<file path="src/rtl/bcd_calendar_counter_pkg.sv">
// Shared definitions for the century-clock date path: BCD types, month constants,
// weekday encoding and BCD arithmetic helpers.
package bcd_calendar_counter_pkg;

  typedef logic [3:0] bcd_digit_t;
  typedef logic [7:0] bcd_byte_t;

  localparam bcd_byte_t MON_JAN = 8'h01;
  localparam bcd_byte_t MON_FEB = 8'h02;
  localparam bcd_byte_t MON_MAR = 8'h03;
  localparam bcd_byte_t MON_APR = 8'h04;
  localparam bcd_byte_t MON_MAY = 8'h05;
  localparam bcd_byte_t MON_JUN = 8'h06;
  localparam bcd_byte_t MON_JUL = 8'h07;
  localparam bcd_byte_t MON_AUG = 8'h08;
  localparam bcd_byte_t MON_SEP = 8'h09;
  localparam bcd_byte_t MON_OCT = 8'h10;
  localparam bcd_byte_t MON_NOV = 8'h11;
  localparam bcd_byte_t MON_DEC = 8'h12;

  typedef enum logic [2:0] {
    WD_MON = 3'd0,
    WD_TUE = 3'd1,
    WD_WED = 3'd2,
    WD_THU = 3'd3,
    WD_FRI = 3'd4,
    WD_SAT = 3'd5,
    WD_SUN = 3'd6
  } wday_e;

  typedef struct packed {
    logic      carry;
    bcd_byte_t value;
  } bcd_inc_t;

  // Two-digit BCD increment; 99 wraps to 00 with carry set.
  function automatic bcd_inc_t bcd_inc8(input bcd_byte_t v);
    bcd_inc_t   r;
    bcd_digit_t ones;
    bcd_digit_t tens;
    ones    = v[3:0];
    tens    = v[7:4];
    r.carry = 1'b0;
    if (ones >= 4'd9) begin
      ones = 4'd0;
      if (tens >= 4'd9) begin
        tens    = 4'd0;
        r.carry = 1'b1;
      end else begin
        tens = tens + 4'd1;
      end
    end else begin
      ones = ones + 4'd1;
    end
    r.value = {tens, ones};
    return r;
  endfunction

  function automatic logic bcd_byte_ok(input bcd_byte_t v);
    return (v[7:4] <= 4'd9) && (v[3:0] <= 4'd9);
  endfunction

endpackage

</file>
<file path="src/rtl/bcd_calendar_counter_month_length.sv">
// Combinational month-length and leap-year decode for a BCD month/year pair.
// An out-of-range month yields a length of 00 so no day can be valid against it.
module bcd_month_length
  import bcd_calendar_counter_pkg::*;
(
  input  bcd_byte_t month_bcd,
  input  bcd_byte_t year_bcd,
  output bcd_byte_t days_in_month,
  output logic      leap
);

  bcd_digit_t tens;
  bcd_digit_t ones;

  assign tens = year_bcd[7:4];
  assign ones = year_bcd[3:0];

  // Divisibility by 4 decided on the decimal digits: 10*T+U is a multiple of 4
  // exactly when U is 0/4/8 with T even, or 2/6 with T odd.
  always_comb begin
    if (!tens[0]) begin
      leap = (ones == 4'd0) || (ones == 4'd4) || (ones == 4'd8);
    end else begin
      leap = (ones == 4'd2) || (ones == 4'd6);
    end
  end

  always_comb begin
    days_in_month = 8'h00;
    case (month_bcd)
      MON_JAN, MON_MAR, MON_MAY, MON_JUL,
      MON_AUG, MON_OCT, MON_DEC:          days_in_month = 8'h31;
      MON_APR, MON_JUN, MON_SEP, MON_NOV: days_in_month = 8'h30;
      MON_FEB:                            days_in_month = leap ? 8'h29 : 8'h28;
      default:                            days_in_month = 8'h00;
    endcase
  end

endmodule

</file>
<file path="src/rtl/bcd_calendar_counter.sv">
// BCD day/month/year and weekday register set, advanced by day_tick and
// loadable with a validated date. Pulses century_tick on 99 -> 00 rollover.
module bcd_calendar_counter
  import bcd_calendar_counter_pkg::*;
#(
  parameter logic [7:0] RESET_DAY   = 8'h01,
  parameter logic [7:0] RESET_MONTH = 8'h01,
  parameter logic [7:0] RESET_YEAR  = 8'h00,
  parameter logic [2:0] RESET_WDAY  = 3'd6
) (
  input  logic       clk,
  input  logic       rst_n,
  input  logic       day_tick,
  input  logic       load,
  input  logic [7:0] load_day,
  input  logic [7:0] load_month,
  input  logic [7:0] load_year,
  input  logic [2:0] load_wday,
  output logic [7:0] day_bcd,
  output logic [7:0] month_bcd,
  output logic [7:0] year_bcd,
  output logic [2:0] wday,
  output logic       leap_year,
  output logic       century_tick,
  output logic       load_err
);

  bcd_byte_t  day_q;
  bcd_byte_t  month_q;
  bcd_byte_t  year_q;
  logic [2:0] wday_q;
  logic       century_q;
  logic       err_q;

  bcd_byte_t  cur_dim;
  logic       cur_leap;
  bcd_byte_t  load_dim;
  logic       load_leap_unused;

  bcd_inc_t   day_inc;
  bcd_inc_t   month_inc;
  bcd_inc_t   year_inc;
  logic       day_wrap;
  logic       month_wrap;
  bcd_byte_t  day_next;
  bcd_byte_t  month_next;
  bcd_byte_t  year_next;
  logic [2:0] wday_next;
  logic       century_next;
  logic       load_ok;

  bcd_month_length u_cur_len (
    .month_bcd     (month_q),
    .year_bcd      (year_q),
    .days_in_month (cur_dim),
    .leap          (cur_leap)
  );

  bcd_month_length u_load_len (
    .month_bcd     (load_month),
    .year_bcd      (load_year),
    .days_in_month (load_dim),
    .leap          (load_leap_unused)
  );

  // Next date for a tick. ">=" on the day compare also recovers from any
  // day beyond the month length by wrapping to the 1st.
  always_comb begin
    day_inc      = bcd_inc8(day_q);
    month_inc    = bcd_inc8(month_q);
    year_inc     = bcd_inc8(year_q);
    day_wrap     = (day_q >= cur_dim) | day_inc.carry;
    month_wrap   = (month_q == MON_DEC) | month_inc.carry;
    day_next     = day_inc.value;
    month_next   = month_q;
    year_next    = year_q;
    century_next = 1'b0;
    if (day_wrap) begin
      day_next = 8'h01;
      if (month_wrap) begin
        month_next   = MON_JAN;
        year_next    = year_inc.value;
        century_next = year_inc.carry;
      end else begin
        month_next = month_inc.value;
      end
    end
    wday_next = (wday_q >= 3'(WD_SUN)) ? 3'd0 : wday_q + 3'd1;
  end

  // BCD bytes compare correctly as plain binary once each nibble is <= 9.
  always_comb begin
    load_ok = bcd_byte_ok(load_day) && bcd_byte_ok(load_month) && bcd_byte_ok(load_year)
              && (load_month >= MON_JAN) && (load_month <= MON_DEC)
              && (load_day >= 8'h01) && (load_day <= load_dim)
              && (load_wday <= 3'(WD_SUN));
  end

  // A load always wins over a simultaneous tick, whether or not it is accepted.
  always_ff @(posedge clk or negedge rst_n) begin
    if (!rst_n) begin
      day_q     <= RESET_DAY;
      month_q   <= RESET_MONTH;
      year_q    <= RESET_YEAR;
      wday_q    <= RESET_WDAY;
      century_q <= 1'b0;
      err_q     <= 1'b0;
    end else begin
      century_q <= 1'b0;
      err_q     <= 1'b0;
      if (load) begin
        if (load_ok) begin
          day_q   <= load_day;
          month_q <= load_month;
          year_q  <= load_year;
          wday_q  <= load_wday;
        end else begin
          err_q <= 1'b1;
        end
      end else if (day_tick) begin
        day_q     <= day_next;
        month_q   <= month_next;
        year_q    <= year_next;
        wday_q    <= wday_next;
        century_q <= century_next;
      end
    end
  end

  assign day_bcd      = day_q;
  assign month_bcd    = month_q;
  assign year_bcd     = year_q;
  assign wday         = wday_q;
  assign leap_year    = cur_leap;
  assign century_tick = century_q;
  assign load_err     = err_q;

endmodule

</file>
<file path="config.mk">
export PLATFORM = asap7
export DESIGN_NAME = bcd_calendar_counter
export DESIGN_NICKNAME = d
export VERILOG_FILES = /design/src/rtl/bcd_calendar_counter_pkg.sv /design/src/rtl/bcd_calendar_counter_month_length.sv /design/src/rtl/bcd_calendar_counter.sv
export SDC_FILE = /design/constraint.sdc
export NUM_CORES = 1
export LEC_CHECK = 0
export BUFFER_PORTS_ARGS = -buffer_cell BUFx2_ASAP7_75t_R
export CORE_MARGIN = 1
export CORE_UTILIZATION = 55
export CORNER = TC
export CTS_CLUSTER_SIZE = 20
export DETAILED_ROUTE_END_ITERATION = 6
export HOLD_SLACK_MARGIN = 12.0
export PLACE_DENSITY = 0.81
export SLEW_MARGIN = 20
export SYNTH_ARGS = -nofsm -noshare
export SYNTH_HDL_FRONTEND = slang
export SYNTH_SLANG_ARGS = --single-unit
</file>
<file path="constraint.sdc">
# times in ps, capacitances in fF
create_clock -name clk -period 1130 [get_ports clk]
set_clock_uncertainty 5 [all_clocks]
set_input_delay 113 -clock clk [delete_from_list [all_inputs] [get_ports clk]]
set_output_delay 113 -clock clk [all_outputs]
set_load 5 [all_outputs]
</file>
==> results.cfg, run 1 <==
[outcome]
status = complete, no violations

[sta]
fin_crit_sh_pct = 40.6
worst_pin_slew_ps = 138
rsz0062_at_grt = false
setup_viol = 0
slew_viol_final = 0
fmax_mhz = 2180
layout_min_cycle_time_ps = 459
fin_setup_tns_ps = 0
hold_viol_final = 0
relSlewSlack_pct = 57.0

[pwr]
ir_worst_vdd_v = 0.000691
p_leak_nw = 30.8
p_switching_w = 0.0000683
p_clk_share_pct = 13.1
internal_power_w = 0.0000798
switching_share_pct = 46.1
pwr-share-seq_pct = 33.4
powerDensity_nw_per_um2 = 3320
p_comb_share_pct = 53.5

[clock_tree]
cts_max_level = 2
cts_resized = 0
clock_latency_ps = 51
ctsHoldBuffers = 0
clkSlewWorstSetupHoldPaths_ps = 30
cts_setup_buffers = 0
numCtsBuffers = 5
cts_tree = built
clk_path_buf_depth = 2
cts_sinks = 29
root_buffer = BUFx2

[cells_and_area]
layout_commonest_cell = BUFx2
final_cell_mix = BUFx2 (66), INVx1 (44), DFFASRHQNx1 (29), TIEHIx1 (29), AO21x1 (26)
stdcell_count = 454
layout.nets = 424
drive_gt1_share_pct = 36.0
syn_to_final_growth_pct = 16.4
final_core_util_pct = 66.2
diodes = 0

[setup_path]
startpoint_type = input pin
crit_required_ps = 1157
criticalPathCategory = in2reg
timing.critical_path.fanout_max = 34
worstSetupEndpointType = register
cp.arrival_ps = 486
cp_slowest_stage_delay_ps = 90
cp_slowest_cell = INVx1
path_cells = BUFx2, INVx1, AND3x1, OA31x2, NOR3x1, OA211x2, OAI21x1
ff2ff_setup_slack_ps = 684

[floorplan]
dieHeight_um = 10.3
num_rows = 30
fp.dieW_um = 10.3
ioPinCount = 61
core_area_um2 = 67.4
fp.dieArea_um2 = 107
initial_core_util_pct = 56.9

[drt]
num_vias = 3449
ant_nets = 0
routed_via_density = 7.60
initialDrtViolationCount = 96
drtPass1Iterations = 4
drc_errors = 0
wl_per_cell_um = 1.94
totalWireLength_um = 883

[logic_synthesis]
synth_ff_type = DFFASRHQNx1
ys_seq_elements = 29
yosysTopAreaCell = DFFASRHQNx1
synth_cell_type_count = 45
synthCells = 316
synth.cell_area_um2 = 38.3
syn_area_per_cell_um2 = 0.121
yosysWarnings = 1
async_flop_share_pct = 100
yosysTopAreaCellShare_pct = 28.7
ys_seq_area_share_pct = 28.7
yosys-top-cells-area = DFFASRHQNx1 (29%), OA21x2 (6.4%), AO21x1 (5.9%), INVx1 (5.0%), AND3x1 (4.3%)

[placed_design]
dp.final_hpwl_um = 683
dp.cells = 446
io_buffers = 60
gp_congestion = 0.602

[global_routing]
grtUsageTotal_pct = 10.0
grt_overflow = 0
grt_pass1_wl_um = 1420
grt_max_degree = 35
grt_pass1_vias = 3096

[hold_path]
min_path_type = reg2reg

[run]
cap_viol_max_count = 0
-- per-stage QoR --
step	area, um2	hold WS (ps)	setup slack, ps	power [W]
finish	44.6	62.6	671	0.000148
floorplan	39.5	57.6	709	0.000114
global placement	43.9	62.4	633	0.000128
detailed placement	43.9	64.4	626	0.000129
CTS	44.6	63.1	684	0.000148
global route	44.6	66.7	669	0.000153
-- path summary, 6_finish.rpt --
check	from	end	cells after the start
max	load	month_bcd[2]$_DFFE_PN0P_	7
min	year_bcd[6]$_DFFE_PN0P_	year_bcd[6]$_DFFE_PN0P_	1
max reg2reg	month_bcd[3]$_DFFE_PN0P_	month_bcd[2]$_DFFE_PN0P_	8
min reg2reg	year_bcd[6]$_DFFE_PN0P_	year_bcd[6]$_DFFE_PN0P_	1
max in group asynchronous	rst_n	month_bcd[0]$_DFFE_PN1P_	1
min in group asynchronous	rst_n	wday[0]$_DFFE_PN0P_	1
-- cells in the mapped netlist, types with 3 or more instances --
| cell | n |
|---|---|
| NOR2x1 | 17 |
| BUFx3 | 3 |
| OR4x1 | 11 |
| AO221x1 | 6 |
| OA21x2 | 24 |
| AO22x2 | 3 |
| OR5x1 | 5 |
| AND2x2 | 11 |
| BUFx2 | 9 |
| OA211x2 | 8 |
| OAI21x1 | 5 |
| AND5x1 | 4 |
| BUFx6f | 5 |
| OR3x1 | 10 |
| NAND2x1 | 14 |
| AND4x1 | 9 |
| AO21x1 | 26 |
| NOR3x1 | 5 |
| INVx1 | 44 |
| AO32x1 | 9 |
| DFFASRHQNx1 | 29 |
| AND3x1 | 19 |
| OR2x2 | 10 |
| AO21x2 | 3 |
-- metal layers --
metal	wire length (um)	global-route usage, %
M3	428	19.8
M4	106	3.24
M7	0	0
M6	0	0
M5	44	3.64
M2	303	22.2
-- state kept, by name, indices dropped and copies added (netlist names) --
name / cells
day_bcd: 8
month_bcd: 8
year_bcd: 8
wday: 3
century_tick: 1
load_err: 1
-- layout make-up --
class | count | area [um2]
clock buffer | 7 | 0.612
clock inverter | 1 | 0.0729
fill | 401 | 22.8
inverter | 46 | 2.04
multi-input combinational | 222 | 23.5
sequential | 29 | 11.0
tap | 60 | 1.75
tie | 29 | 1.27
timing repair buffer | 60 | 4.37
-- critical path: cells and delay by family --
kind,cells,cell delay [ps]
AOI/OAI and AO/OA,3,125
and+or+nand+nor,2,96
buffers and inverters,2,140
-- cell families after synthesis --
kind of cell | synth area share [%]
AOI/OAI and AO/OA | 29.6
xor gates and xnor gates | 0.837
adders and majority gates | 0.343
buffers and inverters | 9.94
DFF | 28.7
other | 0.114
and+or+nand+nor | 30.5
-- power groups by stage --
stage          combinational (W)  sequential, W  clock [W]
3_5_place_dp           0.0000788      0.0000501          0
6_report               0.0000792      0.0000494  0.0000195
2_1_floorplan          0.0000700      0.0000441          0
4_1_cts                0.0000790      0.0000492  0.0000197
5_1_grt                0.0000824      0.0000503  0.0000205
3_3_place_gp           0.0000784      0.0000499          0
No activity file was read; power rests on OpenSTA's default activity.
==> run 2: changes to the inputs <==
==> constraint.sdc (replaced) <==
# times in ps, capacitances in fF
create_clock -name clk -period 470 [get_ports clk]
set_clock_uncertainty 5 [all_clocks]
set_input_delay 47 -clock clk [delete_from_list [all_inputs] [get_ports clk]]
set_output_delay 47 -clock clk [all_outputs]
set_load 5 [all_outputs]
==> results.cfg, run 2 (same netlist as run 1, synthesis figures left out) <==
[placed_design]
gp_congestion = 0.601
place_area_um2 = 44.4
io_buffers = 60
dp.final_hpwl_um = 683

[clock_tree]
cts_tree = built
cts_sinks = 29
cts_max_level = 2
clk_path_buf_depth = 2
cts_resized = 0
cts_setup_buffers = 0
numCtsBuffers = 5
clkSlewWorstSetupHoldPaths_ps = 33
root_buffer = BUFx2
clock_latency_ps = 53

[sta]
holdWs_ps = 20.0
rsz0062_at_grt = false
setup_viol = 0
fin_crit_sh_pct = 90.0
layout_min_cycle_time_ps = 423
worst_pin_slew_ps = 138
slew_viol_final = 0
hold_viol_final = 0
fin_setup_tns_ps = 0
fmax_mhz = 2360
relSlewSlack_pct = 56.9

[floorplan]
fp.dieArea_um2 = 107
num_rows = 30
fp.dieW_um = 10.3
core_area_um2 = 67.4
initial_core_util_pct = 56.9
dieHeight_um = 10.3
ioPinCount = 61

[global_routing]
grt_pass1_wl_um = 1440
grtUsageTotal_pct = 10.1
grt_max_degree = 34
grt_pass1_vias = 3130
grt_overflow = 0

[setup_path]
r2r_start = month_bcd[4]$_DFFE_PN0P_
timing.critical_path.fanout_max = 11
reg2regPathDepth = 9
worstSetupEndpointType = register
criticalPathCategory = reg2reg
crit_required_ps = 502
r2r_end = month_bcd[0]$_DFFE_PN1P_
cp.arrival_ps = 456
startpoint_type = register
ff2ff_setup_slack_ps = 47

[cells_and_area]
final_cell_mix = BUFx2 (66), INVx1 (44), DFFASRHQNx1 (29), TIEHIx1 (29), AO21x1 (26)
syn_to_final_growth_pct = 18.4
layout.nets = 431
diodes = 0
final_core_util_pct = 67.3
n_fill_cell = 395
layout_commonest_cell = BUFx2
fin_area_um2 = 45.3
drive_gt1_share_pct = 37.2

[drt]
drc_errors = 0
wl_m3_um = 417
totalWireLength_um = 883
num_vias = 3380
ant_nets = 0
wl_m4_um = 94
initialDrtViolationCount = 122
wl_m2_um = 325
drtPass1Iterations = 4
routed_via_density = 7.33
wl_per_cell_um = 1.92

[hold_path]
hold_end = year_bcd[7]$_DFFE_PN0P_
min_path_cells = 4
hp-start = load_year[7]
min_path_type = in2reg

[pwr]
powerDensity_nw_per_um2 = 8200
p_leak_nw = 31.8
ir_worst_vdd_v = 0.00205

[run]
cap_viol_max_count = 0

[outcome]
status = complete, no violations
run 2: changes by cell type in the layout (fill, tap and decap cells not counted), sizes merged:
cell  delta
BUF      +7
run 2: area by class of cell:
type | instances | area, um2 | area share [%]
tap | 60 | 1.75 | 3.86
timing repair buffer | 67 | 4.97 | 11.0
sequential | 29 | 11.0 | 24.2
clock buffer | 7 | 0.773 | 1.70
tie | 29 | 1.27 | 2.80
clock inverter | 1 | 0.0875 | 0.193
inverter | 46 | 2.04 | 4.50
multi-input combinational | 222 | 23.5 | 51.7
run 2: worst max-delay path by stage:
stage / start / end / slack, ps / cells past startpoint
2_1_floorplan: month_bcd[4]$_DFFE_PN0P_ / year_bcd[4]$_DFFE_PN0P_ / 93 / 10
4_1_cts: month_bcd[4]$_DFFE_PN0P_ / month_bcd[0]$_DFFE_PN1P_ / 51 / 9
3_5_place_dp: month_bcd[4]$_DFFE_PN0P_ / month_bcd[2]$_DFFE_PN0P_ / 58 / 8
3_3_place_gp: month_bcd[4]$_DFFE_PN0P_ / month_bcd[0]$_DFFE_PN1P_ / 60 / 9
6_report: month_bcd[4]$_DFFE_PN0P_ / month_bcd[0]$_DFFE_PN1P_ / 47 / 9
5_1_grt: month_bcd[4]$_DFFE_PN0P_ / month_bcd[0]$_DFFE_PN1P_ / 38 / 9
run 2: per-layer routing:
layer  vias to the layer above  part of all wire [%]  global-route usage (%)
M5                           0                   5.2                    3.87
M1                        1285                     -                       -
M7                           -                     0                       0
M3                         267                    47                    19.6
M2                        1780                    37                    23.1
M4                          48                    11                    2.83
M6                           0                     0                       0
run 2: timing repair:
| action | 4_1_cts | 5_1_grt |
|---|---|---|
| hold buffers | 1 | 0 |
| endpoints found under the setup margin | 0 | 0 |
| endpoints found under the hold margin | 25 | 0 |
run 2: worst max-delay path, cell delays in order, from the launching register on:
cell and delay [ps]:
DFFASRHQNx1 87, AND4x1 56, AND4x1 41, MAJx2 28, OA22x2 24, OA31x2 44
NOR3x1 45, BUFx3 38, NAND2x1 14, OA21x2 22
run 2: power breakdown:
group / internal, W / leakage, nW / switching, W
Sequential: 0.0000864 / 5.06 / 0.0000270
Combinational: 0.0000884 / 25.7 / 0.000112
Clock: 0.0000295 / 1.06 / 0.0000282
Total: 0.000204 / 31.8 / 0.000167
run 2: metrics by stage:
step           setup slack [ps]  cells  total power, W
5_1_grt                    38.4    461        0.000384
3_5_place_dp               57.5    452        0.000314
2_1_floorplan              93.3    344        0.000274
4_1_cts                    51.4    461        0.000372
6_report                   46.9    461        0.000372
3_3_place_gp               59.8    452        0.000313
==> run 3: changes to the inputs <==
--- a/config.mk
+++ b/config.mk
@@ -6,7 +6,6 @@
 export NUM_CORES = 1
 export LEC_CHECK = 0
 export BUFFER_PORTS_ARGS = -buffer_cell BUFx2_ASAP7_75t_R
-export CORE_MARGIN = 1
 export CORE_UTILIZATION = 55
 export CORNER = TC
 export CTS_CLUSTER_SIZE = 20
==> constraint.sdc (replaced) <==
# times in ps, capacitances in fF
create_clock -name clk -period 470 [get_ports clk]
set_clock_uncertainty 5 [all_clocks]
set_input_delay 94 -clock clk [delete_from_list [all_inputs] [get_ports clk]]
set_output_delay 94 -clock clk [all_outputs]
set_load 5 [all_outputs]
==> results.cfg, run 3 (same netlist as run 1, synthesis figures left out) <==
[outcome]
status = complete, no violations

[drt]
top_layer = M5
num_vias = 3445
ant_nets = 0
wl_m3_um = 442
totalWireLength_um = 899
routed_via_density = 7.47
wl_per_cell_um = 1.95
wl_m4_um = 119
drtPass1Iterations = 3
initialDrtViolationCount = 130
wl_m2_um = 289
drc_errors = 0

[clock_tree]
cts_resized = 0
ctsHoldBuffers = 0
numCtsBuffers = 5
cts_setup_buffers = 0
clock_latency_ps = 52
cts_sinks = 29
root_buffer = BUFx2
clkSlewWorstSetupHoldPaths_ps = 29
cts_max_level = 2
cts_tree = built
clk_path_buf_depth = 2

[sta]
layout_min_cycle_time_ps = 423
slew_viol_final = 0
rsz0062_at_grt = false
fin_crit_sh_pct = 90.0
setup_viol = 0
fin_setup_tns_ps = 0
worst_pin_slew_ps = 143
fmax_mhz = 2360
relSlewSlack_pct = 55.4
hold_viol_final = 0

[floorplan]
initial_core_util_pct = 56.9
fp.dieW_um = 10.3
fp.dieArea_um2 = 107
num_rows = 30
ioPinCount = 61
core_area_um2 = 67.4
dieHeight_um = 10.3

[global_routing]
grt_pass1_wl_um = 1460
grtUsageTotal_pct = 10.3
grt_overflow = 0
grt_pass1_vias = 3165
grt_max_degree = 34

[pwr]
p_leak_nw = 31.8
powerDensity_nw_per_um2 = 8160
ir_worst_vdd_v = 0.00197

[setup_path]
cp-startpoint = month_bcd[5]$_DFFE_PN0P_
criticalPathCategory = reg2reg
reg2regPathDepth = 9
timing.critical_path.fanout_max = 11
crit_required_ps = 501
cp.arrival_ps = 454
r2r_start = month_bcd[5]$_DFFE_PN0P_
startpoint_type = register
worstSetupEndpointType = register

[cells_and_area]
diodes = 0
final_cell_mix = BUFx2 (66), INVx1 (44), DFFASRHQNx1 (29), TIEHIx1 (29), AO21x1 (26)
regArea_um2 = 11.0
syn_to_final_growth_pct = 18.4
multiInputGateArea_um2 = 23.5
drive_gt1_share_pct = 37.2
stdcell_count = 461
layout.nets = 431
layout_commonest_cell = BUFx2
n_fill_cell = 405

[placed_design]
gp_congestion = 0.567
dp.final_hpwl_um = 703
io_buffers = 60
dp.cells = 453

[hold_path]
min_path_type = in2async

[run]
cap_viol_max_count = 0
## run 3: changes by cell type in the layout (fill, tap and decap cells not counted), sizes merged
cell	previous run	this run
INV	47	46
BUF	74	75
## run 3: final timing paths
kind | to | slack, ps
worst max-delay path | month_bcd[0]$_DFFE_PN1P_ | 47
worst min-delay path | wday[0]$_DFFE_PN0P_ | 56
worst max register to register | month_bcd[0]$_DFFE_PN1P_ | 47
worst min register to register | year_bcd[6]$_DFFE_PN0P_ | 62
max in group asynchronous | month_bcd[0]$_DFFE_PN1P_ | 334
min in group clk | year_bcd[6]$_DFFE_PN0P_ | 62
## run 3: final cells by class
| class | instances | share of cell area, % |
|---|---|---|
| Clock buffer | 8 | 1.86 |
| Inverter | 46 | 4.50 |
| Multi-Input combinational cell | 222 | 51.7 |
| Sequential cell | 29 | 24.2 |
| Tap cell | 60 | 3.86 |
| Tie cell | 29 | 2.80 |
| Timing Repair Buffer | 67 | 11.0 |
## run 3: stage by stage
stage / area [um2] / hold slack (ps) / total power (W) / utilization (%) / setup WS, ps
3_3_place_gp: 44.5 / 62.0 / 0.000311 / 66.1 / 27.0
5_1_grt: 45.3 / 53.6 / 0.000382 / 67.3 / 39.1
6_report: 45.3 / 56.0 / 0.000370 / 67.3 / 47.0
2_1_floorplan: 39.5 / 57.6 / 0.000274 / - / 68.4
4_1_cts: 45.3 / 57.7 / 0.000370 / 67.3 / 50.8
3_5_place_dp: 44.5 / 62.6 / 0.000314 / 66.1 / 21.1
## run 3: critical path, cell delays in order, from the launching register on
cell	delay, ps
DFFASRHQNx1	86
AND4x1	56
AND4x1	41
MAJx2	28
OA22x2	25
OA31x2	43
NOR3x1	45
BUFx3	38
NAND2x1	14
OA21x2	22
## run 3: metal layers
metal  track usage (%)  up-vias
M1                   -     1285
M2                22.8     1807
M3                20.4      295
M4                3.01       58
M5                4.06        0
M6                   0        0
M7                   0        -
## run 3: report_power, final
group / leakage, nW / internal [W] / switching (W)
Combinational: 25.7 / 0.0000873 / 0.000110
Clock: 1.02 / 0.0000305 / 0.0000265
Sequential: 5.06 / 0.0000865 / 0.0000289
